This run uses the ASAP7 PDK with modified .lib files. The gates' delay, capacitance and power values were changed, so the results differ from those of the original ASAP7. The other PDK files (.lef, .gds, wire RC) are unchanged.

File: src/rtl/router_fifo_param.sv
// Packet-aware synchronous FIFO for a router output channel.
// Each entry carries a header marker; the read side tracks packet length and error conditions.
module router_fifo_param #(
    parameter int unsigned DATA_WIDTH    = 8,
    parameter int unsigned DEPTH         = 16,
    parameter int unsigned AFULL_THRESH  = DEPTH - 2,
    parameter int unsigned AEMPTY_THRESH = 2,
    parameter int unsigned LEN_LSB       = 2
) (
    input  logic                         clock,
    input  logic                         resetn,
    input  logic                         soft_reset,
    input  logic                         write_enb,
    input  logic                         read_enb,
    input  logic                         lfd_state,
    input  logic [DATA_WIDTH-1:0]        data_in,
    output logic [DATA_WIDTH-1:0]        data_out,
    output logic                         data_valid,
    output logic                         empty,
    output logic                         full,
    output logic                         almost_empty,
    output logic                         almost_full,
    output logic [$clog2(DEPTH):0]       count,
    output logic                         pkt_active,
    output logic                         pkt_done,
    output logic                         overflow,
    output logic                         underflow,
    output logic                         pkt_err
);

    localparam int unsigned AW = $clog2(DEPTH);
    localparam int unsigned CW = AW + 1;
    localparam int unsigned LW = DATA_WIDTH - LEN_LSB;
    localparam int unsigned PW = LW + 1;

    logic [DATA_WIDTH:0]   mem [DEPTH];
    logic [AW-1:0]         wr_ptr;
    logic [AW-1:0]         rd_ptr;
    logic [PW-1:0]         pkt_cnt;

    logic                  wr_acc;
    logic                  rd_acc;
    logic [DATA_WIDTH:0]   rd_word;
    logic                  rd_hdr;
    logic [LW-1:0]         rd_len;
    logic [PW-1:0]         pkt_cnt_nxt;
    logic                  pkt_done_nxt;
    logic                  pkt_err_set;

    // Status flags derive from the occupancy register
    assign empty        = (count == '0);
    assign full         = (count == CW'(DEPTH));
    assign almost_empty = (count <= CW'(AEMPTY_THRESH));
    assign almost_full  = (count >= CW'(AFULL_THRESH));
    // The parity word keeps the packet marked active while it sits on data_out
    assign pkt_active   = (pkt_cnt != '0) || pkt_done;

    assign wr_acc  = write_enb && !full;
    assign rd_acc  = read_enb && !empty;
    assign rd_word = mem[rd_ptr];
    assign rd_hdr  = rd_word[DATA_WIDTH];
    assign rd_len  = rd_word[DATA_WIDTH-1:LEN_LSB];

    // Packet length tracking on the read side
    always_comb begin
        pkt_cnt_nxt  = pkt_cnt;
        pkt_done_nxt = 1'b0;
        pkt_err_set  = 1'b0;
        if (rd_acc) begin
            if (rd_hdr) begin
                pkt_cnt_nxt = PW'(rd_len) + PW'(1);
                pkt_err_set = (pkt_cnt != '0);
            end else if (pkt_cnt != '0) begin
                pkt_cnt_nxt  = pkt_cnt - PW'(1);
                pkt_done_nxt = (pkt_cnt == PW'(1));
            end else begin
                pkt_err_set = 1'b1;
            end
        end
    end

    // Storage array; deliberately not cleared by either reset
    always_ff @(posedge clock) begin
        if (wr_acc && !soft_reset) begin
            mem[wr_ptr] <= {lfd_state, data_in};
        end
    end

    always_ff @(posedge clock or negedge resetn) begin
        if (!resetn) begin
            wr_ptr     <= '0;
            rd_ptr     <= '0;
            count      <= '0;
            pkt_cnt    <= '0;
            data_out   <= '0;
            data_valid <= 1'b0;
            pkt_done   <= 1'b0;
            overflow   <= 1'b0;
            underflow  <= 1'b0;
            pkt_err    <= 1'b0;
        end else if (soft_reset) begin
            wr_ptr     <= '0;
            rd_ptr     <= '0;
            count      <= '0;
            pkt_cnt    <= '0;
            data_out   <= '0;
            data_valid <= 1'b0;
            pkt_done   <= 1'b0;
            overflow   <= 1'b0;
            underflow  <= 1'b0;
            pkt_err    <= 1'b0;
        end else begin
            if (wr_acc) begin
                wr_ptr <= wr_ptr + AW'(1);
            end
            if (rd_acc) begin
                rd_ptr <= rd_ptr + AW'(1);
            end
            case ({wr_acc, rd_acc})
                2'b10:   count <= count + CW'(1);
                2'b01:   count <= count - CW'(1);
                default: count <= count;
            endcase
            data_out   <= rd_acc ? rd_word[DATA_WIDTH-1:0] : '0;
            data_valid <= rd_acc;
            pkt_cnt    <= pkt_cnt_nxt;
            pkt_done   <= pkt_done_nxt;
            if (write_enb && full) begin
                overflow <= 1'b1;
            end
            if (read_enb && empty) begin
                underflow <= 1'b1;
            end
            if (pkt_err_set) begin
                pkt_err <= 1'b1;
            end
        end
    end

endmodule

File: config.mk
export PLATFORM = asap7
export DESIGN_NAME = router_fifo_param
export DESIGN_NICKNAME = d
export VERILOG_FILES = /design/src/rtl/router_fifo_param.sv
export SDC_FILE = /design/constraint.sdc
export NUM_CORES = 1
export LEC_CHECK = 0
export ABC_AREA = 1
export BC_NLDM_LIB_FILES = /design/modified/asap7sc7p5t_AO_RVT_FF_nldm_211120.lib /design/modified/asap7sc7p5t_INVBUF_RVT_FF_nldm_220122.lib /design/modified/asap7sc7p5t_OA_RVT_FF_nldm_211120.lib /design/modified/asap7sc7p5t_SIMPLE_RVT_FF_nldm_211120.lib /design/modified/asap7sc7p5t_SEQ_RVT_FF_nldm_220123.lib
export BUFFER_PORTS_ARGS = -buffer_cell BUFx2_ASAP7_75t_R
export CAP_MARGIN = 20
export CORE_MARGIN = 1.5
export CORE_UTILIZATION = 50
export CORNER = BC
export DETAILED_ROUTE_END_ITERATION = 10
export PLACE_DENSITY = 0.8
export SYNTH_ARGS = -nofsm -noshare
export SYNTH_HDL_FRONTEND = slang
export SYNTH_SLANG_ARGS = --single-unit
File: constraint.sdc
# times in ps, capacitances in fF
create_clock -name clock -period 220 [get_ports clock]
set_input_delay 11 -clock clock [delete_from_list [all_inputs] [get_ports clock]]
set_output_delay 11 -clock clock [all_outputs]
set_load 10 [all_outputs]
File: asap7_excerpts/config.mk
# Excerpt of asap7/config.mk
# The design's config.mk overrides what is set with ?=.
export DONT_USE_CELLS          = *x1p*_ASAP7* *xp*_ASAP7*
export DONT_USE_CELLS          += SDF* ICG*
export IO_PLACER_H             ?= M4
export IO_PLACER_V             ?= M5
export PLACE_DENSITY ?= 0.60
export MIN_ROUTING_LAYER       ?= M2
export MIN_CLK_ROUTING_LAYER   ?= M4
export MAX_ROUTING_LAYER       ?= M7
File: asap7_excerpts/tech.lef
# Excerpt of asap7/lef/asap7_tech_1x_201209.lef
LAYER M1
  TYPE ROUTING ;
  DIRECTION VERTICAL ;
  PITCH 0.036 ;
  WIDTH 0.018 ;
END M1
LAYER M2
  TYPE ROUTING ;
  DIRECTION HORIZONTAL ;
  WIDTH 0.018 ;
  PITCH 0.045 0.036 ;
END M2
LAYER M3
  TYPE ROUTING ;
  DIRECTION VERTICAL ;
  PITCH 0.036 ;
  WIDTH 0.018 ;
END M3
LAYER M4
  TYPE ROUTING ;
  DIRECTION HORIZONTAL ;
  PITCH 0.048 ;
  WIDTH 0.024 ;
END M4
LAYER M5
  TYPE ROUTING ;
  DIRECTION VERTICAL ;
  PITCH 0.048 ;
  WIDTH 0.024 ;
END M5
LAYER M6
  TYPE ROUTING ;
  DIRECTION HORIZONTAL ;
  PITCH 0.064 ;
  WIDTH 0.032 ;
END M6
LAYER M7
  TYPE ROUTING ;
  DIRECTION VERTICAL ;
  PITCH 0.064 ;
  WIDTH 0.032 ;
  TYPE ROUTING ;
  DIRECTION VERTICAL ;
END M7
# Excerpt of asap7/lef/asap7sc7p5t_28_R_1x_220121a.lef
SITE asap7sc7p5t
  CLASS CORE ;
  SIZE 0.054 BY 0.270 ;
END asap7sc7p5t
File: asap7_excerpts/setRC.tcl
# Excerpt of asap7/setRC.tcl
# kohm/um and fF/um, for estimates until the routed wires are extracted.
set_layer_rc -layer M2 -resistance 4.62311E-02 -capacitance 1.84542E-01
set_layer_rc -layer M3 -resistance 3.63251E-02 -capacitance 1.53955E-01
set_layer_rc -layer M4 -resistance 2.03083E-02 -capacitance 1.89434E-01
set_layer_rc -layer M5 -resistance 1.93005E-02 -capacitance 1.71593E-01
set_layer_rc -layer M6 -resistance 1.18619E-02 -capacitance 1.76146E-01
set_layer_rc -layer M7 -resistance 1.25311E-02 -capacitance 1.47030E-01
set_wire_rc -signal -resistance 3.23151E-02 -capacitance 1.73323E-01
set_wire_rc -clock -resistance 5.13971E-02 -capacitance 1.44549E-01
File: asap7_excerpts/modified/cells.lib
/* Modified .lib (not the original ASAP7 values) */
/* Excerpt of the modified library that the flow read. Cells: for some kinds of gate, the type with
   the most instances after synthesis (run 1). Some cells of the worst setup path after layout (run
   1) are included. Delay tables are given for some arcs of that path, cut to the rows and columns
   near its slews and loads. Further tables are examples, with their first few index points only.
   All files have the units and conditions of the first. Everything else is left out. */
/* /design/modified/asap7sc7p5t_AO_RVT_FF_nldm_211120.lib (modified) */
library (asap7sc7p5t_AO_RVT_FF_nldm_211120) {
  delay_model : table_lookup;
  capacitive_load_unit (1,ff);
  leakage_power_unit : "1pW";
  time_unit : "1ps";
  voltage_unit : "1V";
  nom_voltage : 0.77;
  lu_table_template (delay_template_7x7_x1) {
    variable_1 : input_net_transition;
    variable_2 : total_output_net_capacitance;
  }
  power_lut_template (power_template_7x7_x1) {
    variable_1 : input_transition_time;
    variable_2 : total_output_net_capacitance;
  }
  cell (AO21x1_ASAP7_75t_R) {
    area : 0.08748;
    leakage_power () {
      value : 130.404;
    }
    pin (Y) {
      direction : output;
      function : "(A1 * A2) + (B)";
      timing () {
        related_pin : "A1";
        timing_sense : positive_unate;
        timing_type : combinational;
        cell_rise (delay_template_7x7_x1) {
          index_1 ("5, 10, 20");
          index_2 ("0.72, 1.44, 2.88");
          values ( \
            "9.10607, 10.7859, 13.7949", \
            "9.75446, 11.4371, 14.442", \
            "10.828, 12.5414, 15.5783" \
          );
        }
      }
      internal_power () {
        related_pin : "B";
        when : "(!A1 * !A2)";
        rise_power (power_template_7x7_x1) {
          index_1 ("5, 10");
          index_2 ("0.72, 1.44");
          values ( \
            "0.0747378, 0.0782538", \
            "0.0711492, 0.0740424" \
          );
        }
      }
    }
    pin (A1) {
      direction : input;
      capacitance : 0.558007;
    }
    pin (A2) {
      direction : input;
      capacitance : 0.570756;
    }
    pin (B) {
      direction : input;
      capacitance : 0.571017;
    }
  }
}
/* /design/modified/asap7sc7p5t_INVBUF_RVT_FF_nldm_220122.lib (modified) */
library (asap7sc7p5t_INVBUF_RVT_FF_nldm_211120) {
  lu_table_template (delay_template_7x7_x1) {
    variable_1 : input_net_transition;
    variable_2 : total_output_net_capacitance;
  }
  cell (BUFx2_ASAP7_75t_R) {
    area : 0.0729;
    leakage_power () {
      value : 113.072;
    }
    pin (Y) {
      direction : output;
      function : "A";
    }
    pin (A) {
      direction : input;
      capacitance : 0.634746;
    }
  }
  cell (BUFx3_ASAP7_75t_R) {
    area : 0.08748;
    pin (Y) {
      direction : output;
      function : "A";
      timing () {
        related_pin : "A";
        timing_sense : positive_unate;
        timing_type : combinational;
        cell_fall (delay_template_7x7_x1) {
          index_1 ("5, 10");
          index_2 ("5.76, 11.52, 23.04");
          values ( \
            "17.4922, 22.5778, 32.1986", \
            "19.197, 24.2846, 33.9199" \
          );
        }
      }
    }
    pin (A) {
      direction : input;
      capacitance : 0.762864;
    }
  }
  cell (INVx1_ASAP7_75t_R) {
    area : 0.04374;
    leakage_power () {
      value : 55.7737;
    }
    pin (Y) {
      direction : output;
      function : "!A";
      timing () {
        related_pin : "A";
        timing_sense : negative_unate;
        timing_type : combinational;
        cell_rise (delay_template_7x7_x1) {
          index_1 ("5, 10, 20");
          index_2 ("0.72, 1.44, 2.88");
          values ( \
            "3.86104, 5.32916, 8.20395", \
            "4.9598, 6.57931, 9.44115", \
            "6.51475, 8.66595, 12.0557" \
          );
        }
      }
    }
    pin (A) {
      direction : input;
      capacitance : 0.724739;
    }
  }
}
/* /design/modified/asap7sc7p5t_OA_RVT_FF_nldm_211120.lib (modified) */
library (asap7sc7p5t_OA_RVT_FF_nldm_211120) {
  lu_table_template (delay_template_7x7_x1) {
    variable_1 : input_net_transition;
    variable_2 : total_output_net_capacitance;
  }
  cell (OA21x2_ASAP7_75t_R) {
    area : 0.10206;
    leakage_power () {
      value : 259.281;
    }
    pin (Y) {
      direction : output;
      function : "(A1 * B) + (A2 * B)";
      timing () {
        related_pin : "A1";
        timing_sense : positive_unate;
        timing_type : combinational;
        cell_rise (delay_template_7x7_x1) {
          index_1 ("5, 10");
          index_2 ("1.44, 2.88, 5.76");
          values ( \
            "13.2553, 15.4, 19.0736", \
            "14.4939, 16.6391, 20.3099" \
          );
        }
      }
    }
    pin (A1) {
      direction : input;
      capacitance : 0.525603;
    }
    pin (A2) {
      direction : input;
      capacitance : 0.551216;
    }
    pin (B) {
      direction : input;
      capacitance : 0.540873;
    }
  }
}
/* /design/modified/asap7sc7p5t_SIMPLE_RVT_FF_nldm_211120.lib (modified) */
library (asap7sc7p5t_SIMPLE_RVT_FF_nldm_250407) {
  lu_table_template (delay_template_7x7) {
    variable_1 : input_net_transition;
    variable_2 : total_output_net_capacitance;
  }
  power_lut_template (power_template_7x7) {
    variable_1 : input_transition_time;
    variable_2 : total_output_net_capacitance;
  }
  cell (AND3x1_ASAP7_75t_R) {
    area : 0.08748;
    cell_leakage_power : 170.233;
    leakage_power () {
      value : 170.233;
    }
    pin (Y) {
      direction : output;
      function : "(A * B * C)";
      timing () {
        related_pin : "C";
        timing_sense : positive_unate;
        timing_type : combinational;
        cell_rise (delay_template_7x7) {
          index_1 ("20, 40");
          index_2 ("1.44, 2.88, 5.76");
          values ( \
            "19.4504, 23.4704, 30.6761", \
            "21.0704, 25.1587, 32.4758" \
          );
        }
      }
    }
    pin (A) {
      direction : input;
      capacitance : 0.535724;
    }
    pin (B) {
      direction : input;
      capacitance : 0.502207;
    }
    pin (C) {
      direction : input;
      capacitance : 0.529242;
    }
  }
  cell (AND3x2_ASAP7_75t_R) {
    area : 0.10206;
    pin (Y) {
      direction : output;
      function : "(A * B * C)";
      timing () {
        related_pin : "A";
        timing_sense : positive_unate;
        timing_type : combinational;
        cell_rise (delay_template_7x7) {
          index_1 ("10, 20, 40");
          index_2 ("1.44, 2.88, 5.76");
          values ( \
            "18.9755, 21.611, 25.9818", \
            "21.4781, 24.0984, 28.4615", \
            "25.4623, 28.1303, 32.5804" \
          );
        }
      }
    }
    pin (A) {
      direction : input;
      capacitance : 0.536383;
    }
    pin (B) {
      direction : input;
      capacitance : 0.502115;
    }
    pin (C) {
      direction : input;
      capacitance : 0.529325;
    }
  }
  cell (FAx1_ASAP7_75t_R) {
    area : 0.20412;
    cell_leakage_power : 271.954;
    leakage_power () {
      value : 271.954;
    }
    pin (CON) {
      direction : output;
      function : "(!A * !B) + (!A * !CI) + (!B * !CI)";
      timing () {
        related_pin : "A";
        timing_sense : negative_unate;
        timing_type : combinational;
        cell_rise (delay_template_7x7) {
          index_1 ("5, 10");
          index_2 ("0.72, 1.44");
          values ( \
            "11.7987, 14.9738", \
            "12.9363, 16.1221" \
          );
        }
      }
    }
    pin (SN) {
      direction : output;
      function : "(A * B * !CI) + (A * !B * CI) + (!A * B * CI) + (!A * !B * !CI)";
    }
    pin (A) {
      direction : input;
      capacitance : 1.75722;
    }
    pin (B) {
      direction : input;
      capacitance : 1.9281;
    }
    pin (CI) {
      direction : input;
      capacitance : 1.42011;
    }
  }
  cell (NAND2x1_ASAP7_75t_R) {
    area : 0.08748;
    cell_leakage_power : 183.287;
    leakage_power () {
      value : 183.287;
    }
    pin (Y) {
      direction : output;
      function : "(!A) + (!B)";
      timing () {
        related_pin : "B";
        timing_sense : negative_unate;
        timing_type : combinational;
        cell_fall (delay_template_7x7) {
          index_1 ("10, 20, 40");
          index_2 ("0.72, 1.44, 2.88");
          values ( \
            "5.53099, 7.1617, 9.8491", \
            "6.69856, 8.86322, 12.3032", \
            "8.02233, 10.9273, 15.4775" \
          );
        }
      }
    }
    pin (A) {
      direction : input;
      capacitance : 1.13293;
    }
    pin (B) {
      direction : input;
      capacitance : 1.13458;
    }
  }
  cell (NOR2x1_ASAP7_75t_R) {
    area : 0.08748;
    cell_leakage_power : 125.233;
    leakage_power () {
      value : 125.233;
    }
    pin (Y) {
      direction : output;
      function : "(!A * !B)";
      timing () {
        related_pin : "A";
        timing_sense : negative_unate;
        timing_type : combinational;
        cell_rise (delay_template_7x7) {
          index_1 ("5, 10, 20");
          index_2 ("0.72, 1.44, 2.88");
          values ( \
            "4.32459, 5.52863, 7.88357", \
            "5.10138, 6.34385, 8.71057", \
            "6.10214, 7.5835, 10.2133" \
          );
        }
      }
      internal_power () {
        related_pin : "B";
        rise_power (power_template_7x7) {
          index_1 ("5, 10");
          index_2 ("0.72, 1.44, 2.88");
          values ( \
            "0.518672, 0.530658, 0.540299", \
            "0.505345, 0.515285, 0.528385" \
          );
        }
      }
    }
    pin (A) {
      direction : input;
      capacitance : 0.893341;
    }
    pin (B) {
      direction : input;
      capacitance : 0.905436;
    }
  }
  cell (OR3x1_ASAP7_75t_R) {
    area : 0.08748;
    cell_leakage_power : 146.341;
    leakage_power () {
      value : 146.341;
    }
    pin (Y) {
      direction : output;
      function : "(A) + (B) + (C)";
      timing () {
        related_pin : "A";
        timing_sense : positive_unate;
        timing_type : combinational;
        cell_rise (delay_template_7x7) {
          index_1 ("5, 10, 20");
          index_2 ("0.72, 1.44, 2.88");
          values ( \
            "9.18669, 11.1008, 14.6885", \
            "10.4808, 12.3974, 15.992", \
            "12.2485, 14.1927, 17.8365" \
          );
        }
      }
    }
    pin (A) {
      direction : input;
      capacitance : 0.477197;
    }
    pin (B) {
      direction : input;
      capacitance : 0.447627;
    }
    pin (C) {
      direction : input;
      capacitance : 0.471776;
    }
  }
  cell (TIEHIx1_ASAP7_75t_R) {
    area : 0.04374;
    cell_leakage_power : 1.60861;
    leakage_power () {
      value : 1.60861;
    }
    pin (H) {
      direction : output;
      function : "1";
    }
  }
  cell (XNOR2x2_ASAP7_75t_R) {
    area : 0.16038;
    cell_leakage_power : 311.817;
    leakage_power () {
      value : 311.817;
    }
    pin (Y) {
      direction : output;
      function : "(A * B) + (!A * !B)";
      timing () {
        related_pin : "A";
        timing_sense : non_unate;
        timing_type : combinational;
        cell_rise (delay_template_7x7) {
          index_1 ("5, 10");
          index_2 ("1.44, 2.88, 5.76");
          values ( \
            "17.625, 19.5523, 23.0125", \
            "18.6071, 20.539, 23.9957" \
          );
        }
      }
    }
    pin (A) {
      direction : input;
      capacitance : 0.909082;
    }
    pin (B) {
      direction : input;
      capacitance : 0.852046;
    }
  }
}
/* /design/modified/asap7sc7p5t_SEQ_RVT_FF_nldm_220123.lib (modified) */
library (asap7sc7p5t_SEQ_RVT_FF_nldm_220123) {
  lu_table_template (delay_template_7x7) {
    variable_1 : input_net_transition;
    variable_2 : total_output_net_capacitance;
  }
  power_lut_template (passive_power_template_7x1) {
    variable_1 : input_transition_time;
  }
  cell (DFFASRHQNx1_ASAP7_75t_R) {
    area : 0.37908;
    pin (QN) {
      direction : output;
      function : "IQN";
      timing () {
        related_pin : "CLK";
        timing_sense : non_unate;
        timing_type : rising_edge;
        cell_rise (delay_template_7x7) {
          index_1 ("10, 20, 40");
          index_2 ("1.44, 2.88, 5.76, 11.52");
          values ( \
            "34.8608, 39.7017, 47.7328, 61.4278", \
            "37.1086, 41.9491, 49.9827, 63.6725", \
            "40.3678, 45.2096, 53.2426, 66.9269" \
          );
        }
      }
    }
    pin (CLK) {
      direction : input;
      capacitance : 0.508184;
    }
    pin (D) {
      direction : input;
      capacitance : 0.629663;
    }
    pin (RESETN) {
      direction : input;
      capacitance : 0.810938;
    }
    pin (SETN) {
      direction : input;
      capacitance : 1.1761;
    }
    ff (IQN,IQNN) {
      clear : "!SETN";
      clocked_on : "CLK";
      next_state : "!D";
      preset : "!RESETN";
    }
  }
  cell (DFFHQNx1_ASAP7_75t_R) {
    area : 0.2916;
    leakage_power () {
      value : 189.879;
    }
    pin (QN) {
      direction : output;
      function : "IQN";
    }
    pin (CLK) {
      direction : input;
      capacitance : 0.52723;
      internal_power () {
        when : "(!D * !QN)";
        fall_power (passive_power_template_7x1) {
          index_1 ("5, 10");
          values ( \
            "0.576651, 0.571996" \
          );
        }
      }
    }
    pin (D) {
      direction : input;
      capacitance : 0.627563;
    }
    ff (IQN,IQNN) {
      clocked_on : "CLK";
      next_state : "!D";
    }
  }
}
The following results are with the modified .lib, not the original.
# Cells and area after synthesis (run 1), for the excerpt's cell types
# synth_cells_by_type
cell_type	count	total_area_um2
NOR2x1	281	24.582
DFFHQNx1	144	41.990
INVx1	131	5.730
AO21x1	101	8.835
OA21x2	57	5.817
AND3x1	50	4.374
BUFx2	36	2.624
DFFASRHQNx1	33	12.510
BUFx3	23	2.012
NAND2x1	13	1.137
XNOR2x2	3	0.481
FAx1	2	0.408
OR3x1	2	0.175
TIEHIx1	1	0.044
types not in the excerpt (24)	214	27.527
all cells	1091	138.248

# Cell delays on the worst setup path of the routed design (run 1)
# Extracted parasitics: loads include the wires, and delays are computed at the effective capacitance, not at the whole load.
# layout_path_start
kind	register to output
launch_clk_at_ps	69.6
# layout_arcs
cell_type	pins	edges	wire_delay_in_ps	input_transition_ps	load_cap_fF	arc_delay_ps	t_out_ps
DFFASRHQNx1	CLK to QN	rise to rise	0.0	14.9	4.26	44.5	114.0
AND3x1	C to Y	rise to rise	0.3	30.4	4.24	27.6	141.9
AND3x2	A to Y	rise to rise	0.5	27.4	4.02	27.2	169.6
NAND2x1	B to Y	rise to fall	0.3	16.9	0.84	6.7	176.5
BUFx3	A to Y	fall to fall	0.1	8.2	10.26	21.8	198.4
# layout_path_end
arrival_ps	199.7
t_required_ps	209.0
setup_slack_ps	9.3

The following results are with the modified .lib, not the original.
==> results of run 1 <==
==> critical path: cells and delay by family (launching register included) <==
family	cells	cell delay, ps
DFF	1	44
buffers and inverters	1	22
and+or+nand+nor	3	61
==> sequential cells by signal, summed over array words and instances, names as in the netlist, 4 cells and up <==
signal,count
count,5
pkt_cnt,7
data_out,8
mem,144
wr_ptr,4
rd_ptr,4
==> Yosys cell counts, types with 4 or more instances <==
master / count / share of area (%)
OA21x2: 57 / 4.2
BUFx2: 36 / 1.9
AOI21x1: 73 / 6.2
NAND2x1: 13 / 0.82
INVx2: 7 / 0.30
BUFx3: 23 / 1.5
AND3x1: 50 / 3.2
NOR2x1: 281 / 18
NAND2x2: 4 / 0.42
DFFHQNx1: 144 / 30
AO21x2: 6 / 0.44
INVx1: 131 / 4.1
NOR2x2: 4 / 0.42
NOR3x1: 50 / 5.8
DFFASRHQNx1: 33 / 9.0
AND2x2: 10 / 0.63
BUFx6f: 7 / 0.74
OAI21x1: 26 / 2.2
AO21x1: 101 / 6.4
==> stage by stage <==
step | hold WS, ps | cells
after floorplan | -3.03 | 1123
after global placement | 27.4 | 1245
after detailed placement | 27.8 | 1245
after CTS | 0.207 | 1335
after global routing | 0.262 | 1343
final | -0.485 | 1343
==> worst min path at each step <==
stage	endpoint	slack [ps]	cells past startpoint
5_1_grt	mem[13][1]	0.3	6
3_3_place_gp	mem[2][0]	27	1
6_report	mem[10][7]	-0.5	6
4_1_cts	mem[14][4]	0.2	6
3_5_place_dp	mem[6][0]	28	1
2_1_floorplan	count[0]	-3	0
==> layout by cell type, fill, tap and decap left out, drive strengths merged <==
cell	count
OR3	2
AND3	51
OA22	2
INV	147
AO221	2
AO21	107
OAI21	26
AOI22	3
BUF	158
OA221	2
XOR2	2
DFFHQN	144
DFFASRHQN	33
XNOR2	3
NAND2	17
NOR3	50
CKINVDC	1
NOR2	285
AO32	3
TIEHI	33
AND5	1
OA211	1
AND2	10
OA21	57
AOI221	1
AOI211	3
AOI21	73
AND4	2
FA	2
==> cell families after synthesis <==
family	share of synthesized area (%)
simple gates	29.6
compound gates	21.3
buf+inv	8.79
flops	39.4
xor+xnor	0.580
fa+ha+maj	0.295
other cells	0.0316
==> power groups by stage <==
stage                     Sequential (mW)  Clock (mW)  Combinational, mW
after floorplan                      1.33           0               1.82
after global placement               1.35           0               2.03
after detailed placement             1.35           0               2.05
after CTS                            1.32        1.02               2.09
after global routing                 1.33        1.06               2.21
final                                1.31        1.02               2.11
==> cell type report <==
cell class,instances,area (um2)
fillers,1342,119
multi-input cells,705,71.7
flip-flops and latches,177,54.5
repair buffers,133,10.9
inverters,141,6.43
clock buffers,25,5.03
well taps,122,3.56
tie cells,33,1.44
clock inverters,7,0.875
==> metal layers <==
metal  track usage, %  up-vias  wire (um)
M1                  -     3687          -
M2               21.0     5064       1090
M3               18.9      487       1450
M4               2.13       54        258
M5               1.56        0         53
M6                  0        0          0
M7                  0        -          0
==> timing repair <==
action | 4_1_cts | 5_1_grt
gates resized for setup | 0 | 2
hold endpoints to repair | 210 | 1
setup buffers | 1 | 7
setup endpoints to repair | 1 | 2
pin swaps | 0 | 1
hold buffers | 57 | 1
==> results_dict.tcl, run 1 <==
set metrics [dict create \
    rrSetupSlack_ps 9 \
    cts_made_buffers 17 \
    power.leakage_nw 170 \
    slew_viol_final 0 \
    vias 9292 \
    clk_pin_slew_ps 15 \
    die-area_um2 385 \
    violations "hold timing" \
    wirelength_mm 2.86 \
    finalPower_mw 4.44 \
    power.switching_mw 2.05 \
    core.rowCount 61 \
    endpoint "pkt_active" \
    ir_drop_mv 23.3 \
    netlist_instances 1091 \
    drc_errors 0 \
    comb_power_share_pct 47.4 \
    worstPathRequired_ps 209 \
    insertion_delay_ps 72 \
    rr_worst_depth 13 \
    switching_share_pct 46.2 \
    dp_slack_ps 12.0 \
    worstSetupStartpoint "pkt_cnt[0]" \
    drive_above_1_share_pct 22.3 \
    yosysSeqAreaShare_pct 39.4 \
    grt_first_pass_wirelength_mm 4.44 \
    dp_hpwl_mm 1.96 \
    final_hold_viol_count 1 \
    core_um2 273 \
    hp-class "in2reg" \
    rr_startpoint "rd_ptr[0]" \
    finClkSkew_ps 6.85 \
    path_cells "AND3x1, AND3x2, NAND2x1, BUFx3" \
    crit_type "reg2out" \
    place_area_um2 143 \
    route.detailed.wl_per_inst_um 2.13 \
    syn_area_um2 138 \
    min-delay-start "data_in[7]" \
    final.setup.worst_slack_ps 9.32 \
    fmax_ghz 4.75 \
    intPower_mw 2.39 \
    cp_slowest_stage_delay_ps 44 \
    numPortBuffers 36 \
    cts_tree "done" \
    rr_endpoint "pkt_cnt[4]" \
    io_pins 37 \
    seqPwrFrac_pct 29.6 \
    grt_pass1_vias 8405 \
    gp_congestion 0.584 \
    synthArstFlopShare_pct 18.6 \
    ys_types 38 \
    cts_sinks 177 \
    drt_iter0_markers 215 \
    root_buffer "BUFx4" \
    syn-mean-instance-area_um2 0.127 \
    antenna_left 0 \
    htreeDepth 4 \
    rsz0062_at_grt "false" \
    post-route-min-period_ps 211 \
    fin_nets 1224 \
    relSlewSlack_pct 61.6 \
    setup-violations-final 0 \
    die_y_um 19.6 \
    die_w_um 19.6 \
    cp.arrival_ps 200 \
    synth_flop_cell "DFFHQNx1" \
    status "finished with violations" \
    final_core_util_pct 56.5 \
    drt-vias-per-instance 6.92 \
    antenna-diode-count 0 \
    post-route-period-util_pct 95.8 \
    cpMaxStageDelayCell "DFFASRHQNx1" \
    syn_to_final_growth_pct 11.7 \
    p_per_area_mw_per_mm2 28800 \
    globalRouteOverflowTotal 0 \
    ys_ff_latch 177 \
    cp-end-kind "output port" \
    first_pass_iters 4 \
    maxCapViolCount 0 \
    crit_fanout 5 \
    holdWs_ps -0.485 \
    grt_max_degree 38 \
    initial_core_util_pct 50.6 \
    worst-slew-pin-transition_ps 123 \
    start_kind "register" \
    synth-warning-count 1 \
    grt_use_total_pct 9.01 \
    finalSetupTns_ps 0 \
    cts_buffer_depth 2 \
    p_clk_share_pct 23.0 \
    design_area_um2 154 \
]
(Power assumes the default switching activity.)
==> run 2, diff against run 1 <==
--- a/config.mk
+++ b/config.mk
@@ -9,11 +9,13 @@
 export BC_NLDM_LIB_FILES = /design/modified/asap7sc7p5t_AO_RVT_FF_nldm_211120.lib /design/modified/asap7sc7p5t_INVBUF_RVT_FF_nldm_220122.lib /design/modified/asap7sc7p5t_OA_RVT_FF_nldm_211120.lib /design/modified/asap7sc7p5t_SIMPLE_RVT_FF_nldm_211120.lib /design/modified/asap7sc7p5t_SEQ_RVT_FF_nldm_220123.lib
 export BUFFER_PORTS_ARGS = -buffer_cell BUFx2_ASAP7_75t_R
 export CAP_MARGIN = 20
+export CELL_PAD_IN_SITES_DETAIL_PLACEMENT = 2
+export CELL_PAD_IN_SITES_GLOBAL_PLACEMENT = 2
 export CORE_MARGIN = 1.5
-export CORE_UTILIZATION = 50
+export CORE_UTILIZATION = 38
 export CORNER = BC
 export DETAILED_ROUTE_END_ITERATION = 10
-export PLACE_DENSITY = 0.8
+export PLACE_DENSITY = 0.88
 export SYNTH_ARGS = -nofsm -noshare
 export SYNTH_HDL_FRONTEND = slang
 export SYNTH_SLANG_ARGS = --single-unit
The following results are with the modified .lib, not the original.
==> run 2 against run 1 <==
Against the previous run: power shrank 0.68%; clock skew shrank 0.55 ps; critical endpoint is now pkt_cnt[2]; combinational power grew 2%; sequential cell count unchanged; critical path type is now reg2reg; highest routed layer unchanged; first-iteration DRC count is 3.3% higher; utilization is 13 points lower; the flow now finishes without violations.
==> results_dict.tcl, run 2 (synthesis gave the netlist of run 1 again) <==
set metrics [dict create \
    status "finished clean" \
    p_clk_share_pct 21.4 \
    die_y_um 22.1 \
    rr_startpoint "rd_ptr[0]" \
    rsz0062_at_grt "false" \
    cts_made_buffers 17 \
    power.switching_mw 2.10 \
    maxCapViolCount 0 \
    most-common-layout-cells "NOR2x1 (279), DFFHQNx1 (144), INVx1 (129), AO21x1 (101), BUFx2 (95)" \
    regMostFlops "mem" \
    seqPwrFrac_pct 29.8 \
    layout_commonest_cell "NOR2x1" \
    setup-violations-final 0 \
    route.detailed.wl_per_inst_um 2.63 \
    hp-class "in2reg" \
    top_regs "mem (144), data_out (8), pkt_cnt (7)" \
    cts_tree "done" \
    vias 9727 \
    root_buffer "BUFx4" \
    grt_max_degree 38 \
    dp_hpwl_mm 2.36 \
    numPortBuffers 36 \
    intPower_mw 2.31 \
    start_kind "register" \
    cts_buffer_depth 2 \
    wirelength_mm 3.63 \
    comb_power_share_pct 48.8 \
    htreeDepth 4 \
    finClkSkew_ps 6.30 \
    syn_to_final_growth_pct 12.9 \
    die-area_um2 487 \
    slew_viol_final 0 \
    design_area_um2 156 \
    rrSetupSlack_ps 2 \
    worstPathRequired_ps 277 \
    core_um2 359 \
    fmax_ghz 4.58 \
    die_w_um 22.1 \
    insertion_delay_ps 73 \
    hold_end "mem[13][5]" \
    drt-vias-per-instance 7.03 \
    clk_pin_slew_ps 16 \
    place_area_um2 144 \
    post-route-period-util_pct 99.2 \
    antenna_left 0 \
    drive_above_1_share_pct 23.8 \
    post-route-min-period_ps 218 \
    fin_nets 1247 \
    p_per_area_mw_per_mm2 28300 \
    cts_sinks 177 \
    switching_share_pct 47.6 \
    final_core_util_pct 43.4 \
    final_hold_viol_count 0 \
    crit_fanout 31 \
    rr_endpoint "pkt_cnt[2]" \
    core.rowCount 70 \
    ir_drop_mv 8.74 \
    rr_worst_depth 11 \
    hold_depth 6 \
    crit_type "reg2reg" \
    first_pass_iters 3 \
    finalPower_mw 4.41 \
    relSlewSlack_pct 61.5 \
    power.leakage_nw 174 \
    largest_register_ffs 144 \
    globalRouteOverflowTotal 0 \
    initial_core_util_pct 38.5 \
    cp.arrival_ps 275 \
    finalSetupTns_ps 0 \
    io_pins 37 \
    cp-end-kind "register" \
    holdWs_ps 2.31 \
    grt_use_total_pct 8.91 \
    grt_pass1_vias 9353 \
    drc_errors 0 \
    drt_iter0_markers 222 \
    grt_first_pass_wirelength_mm 5.36 \
    gp_congestion 0.561 \
    min-delay-start "data_in[5]" \
    antenna-diode-count 0 \
    worst-slew-pin-transition_ps 123 \
]
-- run 2: what timing repair did --
item / 4_1_cts / 5_1_grt
hold buffers: 56 / 1
pin swaps: 0 / 4
gates resized for setup: 2 / 0
setup endpoints to repair: 1 / 10
hold endpoints to repair: 210 / 1
setup buffers: 2 / 30
gates cloned: 0 / 0
-- run 2: cell type report --
| type | instances | area (um2) |
|---|---|---|
| clock buffer | 24 | 4.39 |
| clock inverter | 8 | 0.627 |
| fill | 2226 | 203 |
| inverter | 141 | 6.43 |
| multi-input combinational | 705 | 71.7 |
| sequential | 177 | 54.5 |
| tap | 140 | 4.08 |
| tie | 33 | 1.44 |
| timing repair buffer | 156 | 12.9 |
-- run 2: power by group through the flow --
stage	combinational, mW	clock [mW]	sequential [mW]
detailed placement	2.09	0	1.35
CTS	2.14	0.943	1.32
floorplan	1.82	0	1.33
finish	2.15	0.943	1.31
global route	2.25	0.980	1.33
global placement	2.06	0	1.35
-- run 2: worst max path at each step --
| stage | from | endpoint | slack, ps | cells after the start |
|---|---|---|---|---|
| after detailed placement | count[3] | count[3] | 12 | 13 |
| after global placement | count[3] | count[3] | 16 | 13 |
| after floorplan | count[3] | count[3] | 0.2 | 14 |
| after global routing | count[3] | mem[10][8] | 0.2 | 11 |
| after CTS | pkt_cnt[2] | pkt_active | 3 | 4 |
| final | rd_ptr[0] | pkt_cnt[2] | 2 | 11 |
-- run 2: per-stage QoR --
stage / cells / setup WS [ps]
detailed placement: 1263 / 11.9
CTS: 1353 / 3.13
global route: 1384 / 0.217
floorplan: 1123 / 0.222
global placement: 1263 / 16.1
finish: 1384 / 1.67
-- run 2: metal layers --
metal | part of all wire, % | wire [um] | track usage (%) | up-vias
M2 | 39 | 1430 | 20.3 | 5594
M6 | 0 | 0 | 0 | 0
M7 | 0 | 0 | 0 | -
M1 | - | - | - | 3733
M3 | 52 | 1900 | 19.1 | 357
M4 | 7.4 | 270 | 2.29 | 43
M5 | 0.99 | 36 | 1.26 | 0
-- run 2: worst max-delay path, stage by stage, from the launching register on --
cell and delay (ps):
DFFASRHQNx1 48, INVx2 10, BUFx6f 22, AO21x1 19, AOI21x1 7, INVx1 6, NOR2x1 5, NOR2x1 12
AND2x2 21, NOR2x1 15, OAI21x1 10, OAI21x1 8
==> run 3, diff against run 2 <==
--- a/config.mk
+++ b/config.mk
@@ -15,7 +15,7 @@
 export CORE_UTILIZATION = 38
 export CORNER = BC
 export DETAILED_ROUTE_END_ITERATION = 10
-export PLACE_DENSITY = 0.88
+export PLACE_DENSITY_LB_ADDON = 0.3
 export SYNTH_ARGS = -nofsm -noshare
 export SYNTH_HDL_FRONTEND = slang
 export SYNTH_SLANG_ARGS = --single-unit
The following results are with the modified .lib, not the original.
==> run 3 against run 2 <==
Against the previous run: combinational power barely moved; first-iteration DRC count fell by 38%; worst hold slack got worse by 0.74 ps; global-route usage rose by 0.16 points; design area rose by 1.2%; sequential share of layout area fell by 0.40 points; clock power rose by 12%; count of clock-buffer cells in the layout fell by 1; die area did not move; register-to-register slack barely moved; power rose by 3.4%.
==> results_dict.tcl, run 3 (synthesis gave the netlist of run 1 again) <==
set metrics [dict create \
    grt_use_total_pct 9.06 \
    cts_buffer_depth 2 \
    first_pass_iters 4 \
    largest_register_ffs 144 \
    fmax_ghz 4.59 \
    syn_to_final_growth_pct 14.2 \
    crit_path_frequent_cell "NOR2x2" \
    power.leakage_nw 176 \
    start_kind "register" \
    rr_worst_depth 11 \
    drt_iter0_markers 138 \
    fin_nets 1251 \
    drive_above_1_share_pct 24.1 \
    holdWs_ps 1.57 \
    io_pins 37 \
    drt-vias-per-instance 7.05 \
    layout.cells.non_filler 1388 \
    worstPathRequired_ps 288 \
    core.rowCount 70 \
    layout_commonest_cell "NOR2x1" \
    route.detailed.wl_per_inst_um 2.62 \
    grt_pass1_vias 9167 \
    cts_sinks 177 \
    path_cells "INVx3, NOR2x2, AND4x2, NOR2x2, INVx3, NOR2x2, AND3x4, NAND2x2, BUFx3, NOR2x1, AO21x2" \
    grt_max_degree 38 \
    gp_congestion 0.562 \
    most-common-layout-cells "NOR2x1 (279), DFFHQNx1 (144), INVx1 (129), AO21x1 (101), BUFx2 (92)" \
    initial_core_util_pct 38.5 \
    cp-end-kind "register" \
    die_w_um 22.1 \
    post-route-min-period_ps 218 \
    relSlewSlack_pct 61.4 \
    slew_viol_final 0 \
    rsz0062_at_grt "true" \
    regMostFlops "mem" \
    drc_errors 0 \
    hold_depth 6 \
    antenna-diode-count 0 \
    crit_buf_inv 3 \
    placed_cells 1270 \
    cp.arrival_ps 285 \
    insertion_delay_ps 73 \
    status "finished clean" \
    maxCapViolCount 0 \
    ir_drop_mv 7.05 \
    root_buffer "BUFx4" \
    cpMaxStageDelayCell "DFFASRHQNx1" \
    die_y_um 22.1 \
    vias 9787 \
    path_delay_family "simple AND/OR/NAND/NOR gates" \
    htreeDepth 4 \
    crit_type "reg2reg" \
    clk_pin_slew_ps 16 \
    wirelength_mm 3.64 \
    worst-slew-pin-transition_ps 123 \
    setup-violations-final 0 \
    core_um2 359 \
    finalPower_mw 4.56 \
    final_hold_viol_count 0 \
    antenna_left 0 \
    crit_fanout 15 \
    dp_hpwl_mm 2.44 \
    hp-class "in2reg" \
    grt_first_pass_wirelength_mm 5.41 \
    cp_slowest_stage_delay_ps 44 \
    p_per_area_mw_per_mm2 28900 \
    die-area_um2 487 \
    cts_made_buffers 17 \
    finClkSkew_ps 5.44 \
    post-route-period-util_pct 99.0 \
    top_regs "mem (144), data_out (8), pkt_cnt (7)" \
    globalRouteOverflowTotal 0 \
    cts_tree "done" \
    numPortBuffers 36 \
    n_fill_cell 2264 \
    critical_path_depth 11 \
]
[run 3: cell type report]
cell class / count / area [um2] / share of cell area [%]
inverters: 141 / 6.43 / 4.07
multi-input cells: 705 / 71.7 / 45.4
clock inverters: 9 / 1.52 / 0.961
flip-flops and latches: 177 / 54.5 / 34.5
tie cells: 33 / 1.44 / 0.914
clock buffers: 23 / 4.90 / 3.10
repair buffers: 160 / 13.3 / 8.40
well taps: 140 / 4.08 / 2.59
[run 3: per-layer routing]
| layer | track usage (%) | up-vias | wire (um) |
|---|---|---|---|
| M6 | 0 | 0 | 0 |
| M1 | - | 3741 | - |
| M7 | 0 | - | 0 |
| M3 | 18.8 | 346 | 1840 |
| M2 | 21.8 | 5655 | 1550 |
| M4 | 1.73 | 45 | 192 |
| M5 | 1.56 | 0 | 55 |
[run 3: timing repair]
| item | CTS | global route |
|---|---|---|
| pin swaps | 0 | 4 |
| setup buffers | 3 | 25 |
| endpoints found under the setup margin | 1 | 15 |
| hold buffers | 56 | 0 |
| endpoints found under the hold margin | 210 | 0 |
| gates resized for setup | 1 | 5 |
| gates cloned | 0 | 2 |
[run 3: path summary, 6_finish.rpt]
check                            from    endpoint  slack [ps]
setup / recovery             count[3]  mem[14][8]           2
hold / removal             data_in[7]  mem[10][7]           2
setup reg to reg             count[3]  mem[14][8]           2
hold reg to reg            mem[14][0]  mem[14][0]          28
max in group asynchronous      resetn   rd_ptr[1]         186
min in group asynchronous      resetn    overflow           2
[run 3: stage by stage]
step	instance area [um2]	setup TNS (ps)	setup WS, ps	util (%)
floorplan	140	0	0.222	-
CTS	155	0	5.47	43.2
detailed placement	144	0	9.85	40.2
finish	158	0	2.23	43.9
global placement	144	0	12.1	40.2
global route	158	-8.86	-4.20	43.9
[run 3: worst reg2reg max path: cells and delay by family, from the launching register on]
family	cells	stage delay (ps)
AND/OR/NAND/NOR	7	109
flip-flops	1	44
buffers and inverters	3	47
AO/OA/AOI/OAI	1	13
[run 3: power by group]
part / internal (mW) / switching [mW] / total, mW
clock network: 0.525 / 0.534 / 1.06
registers: 1.16 / 0.158 / 1.32
logic: 0.730 / 1.45 / 2.18
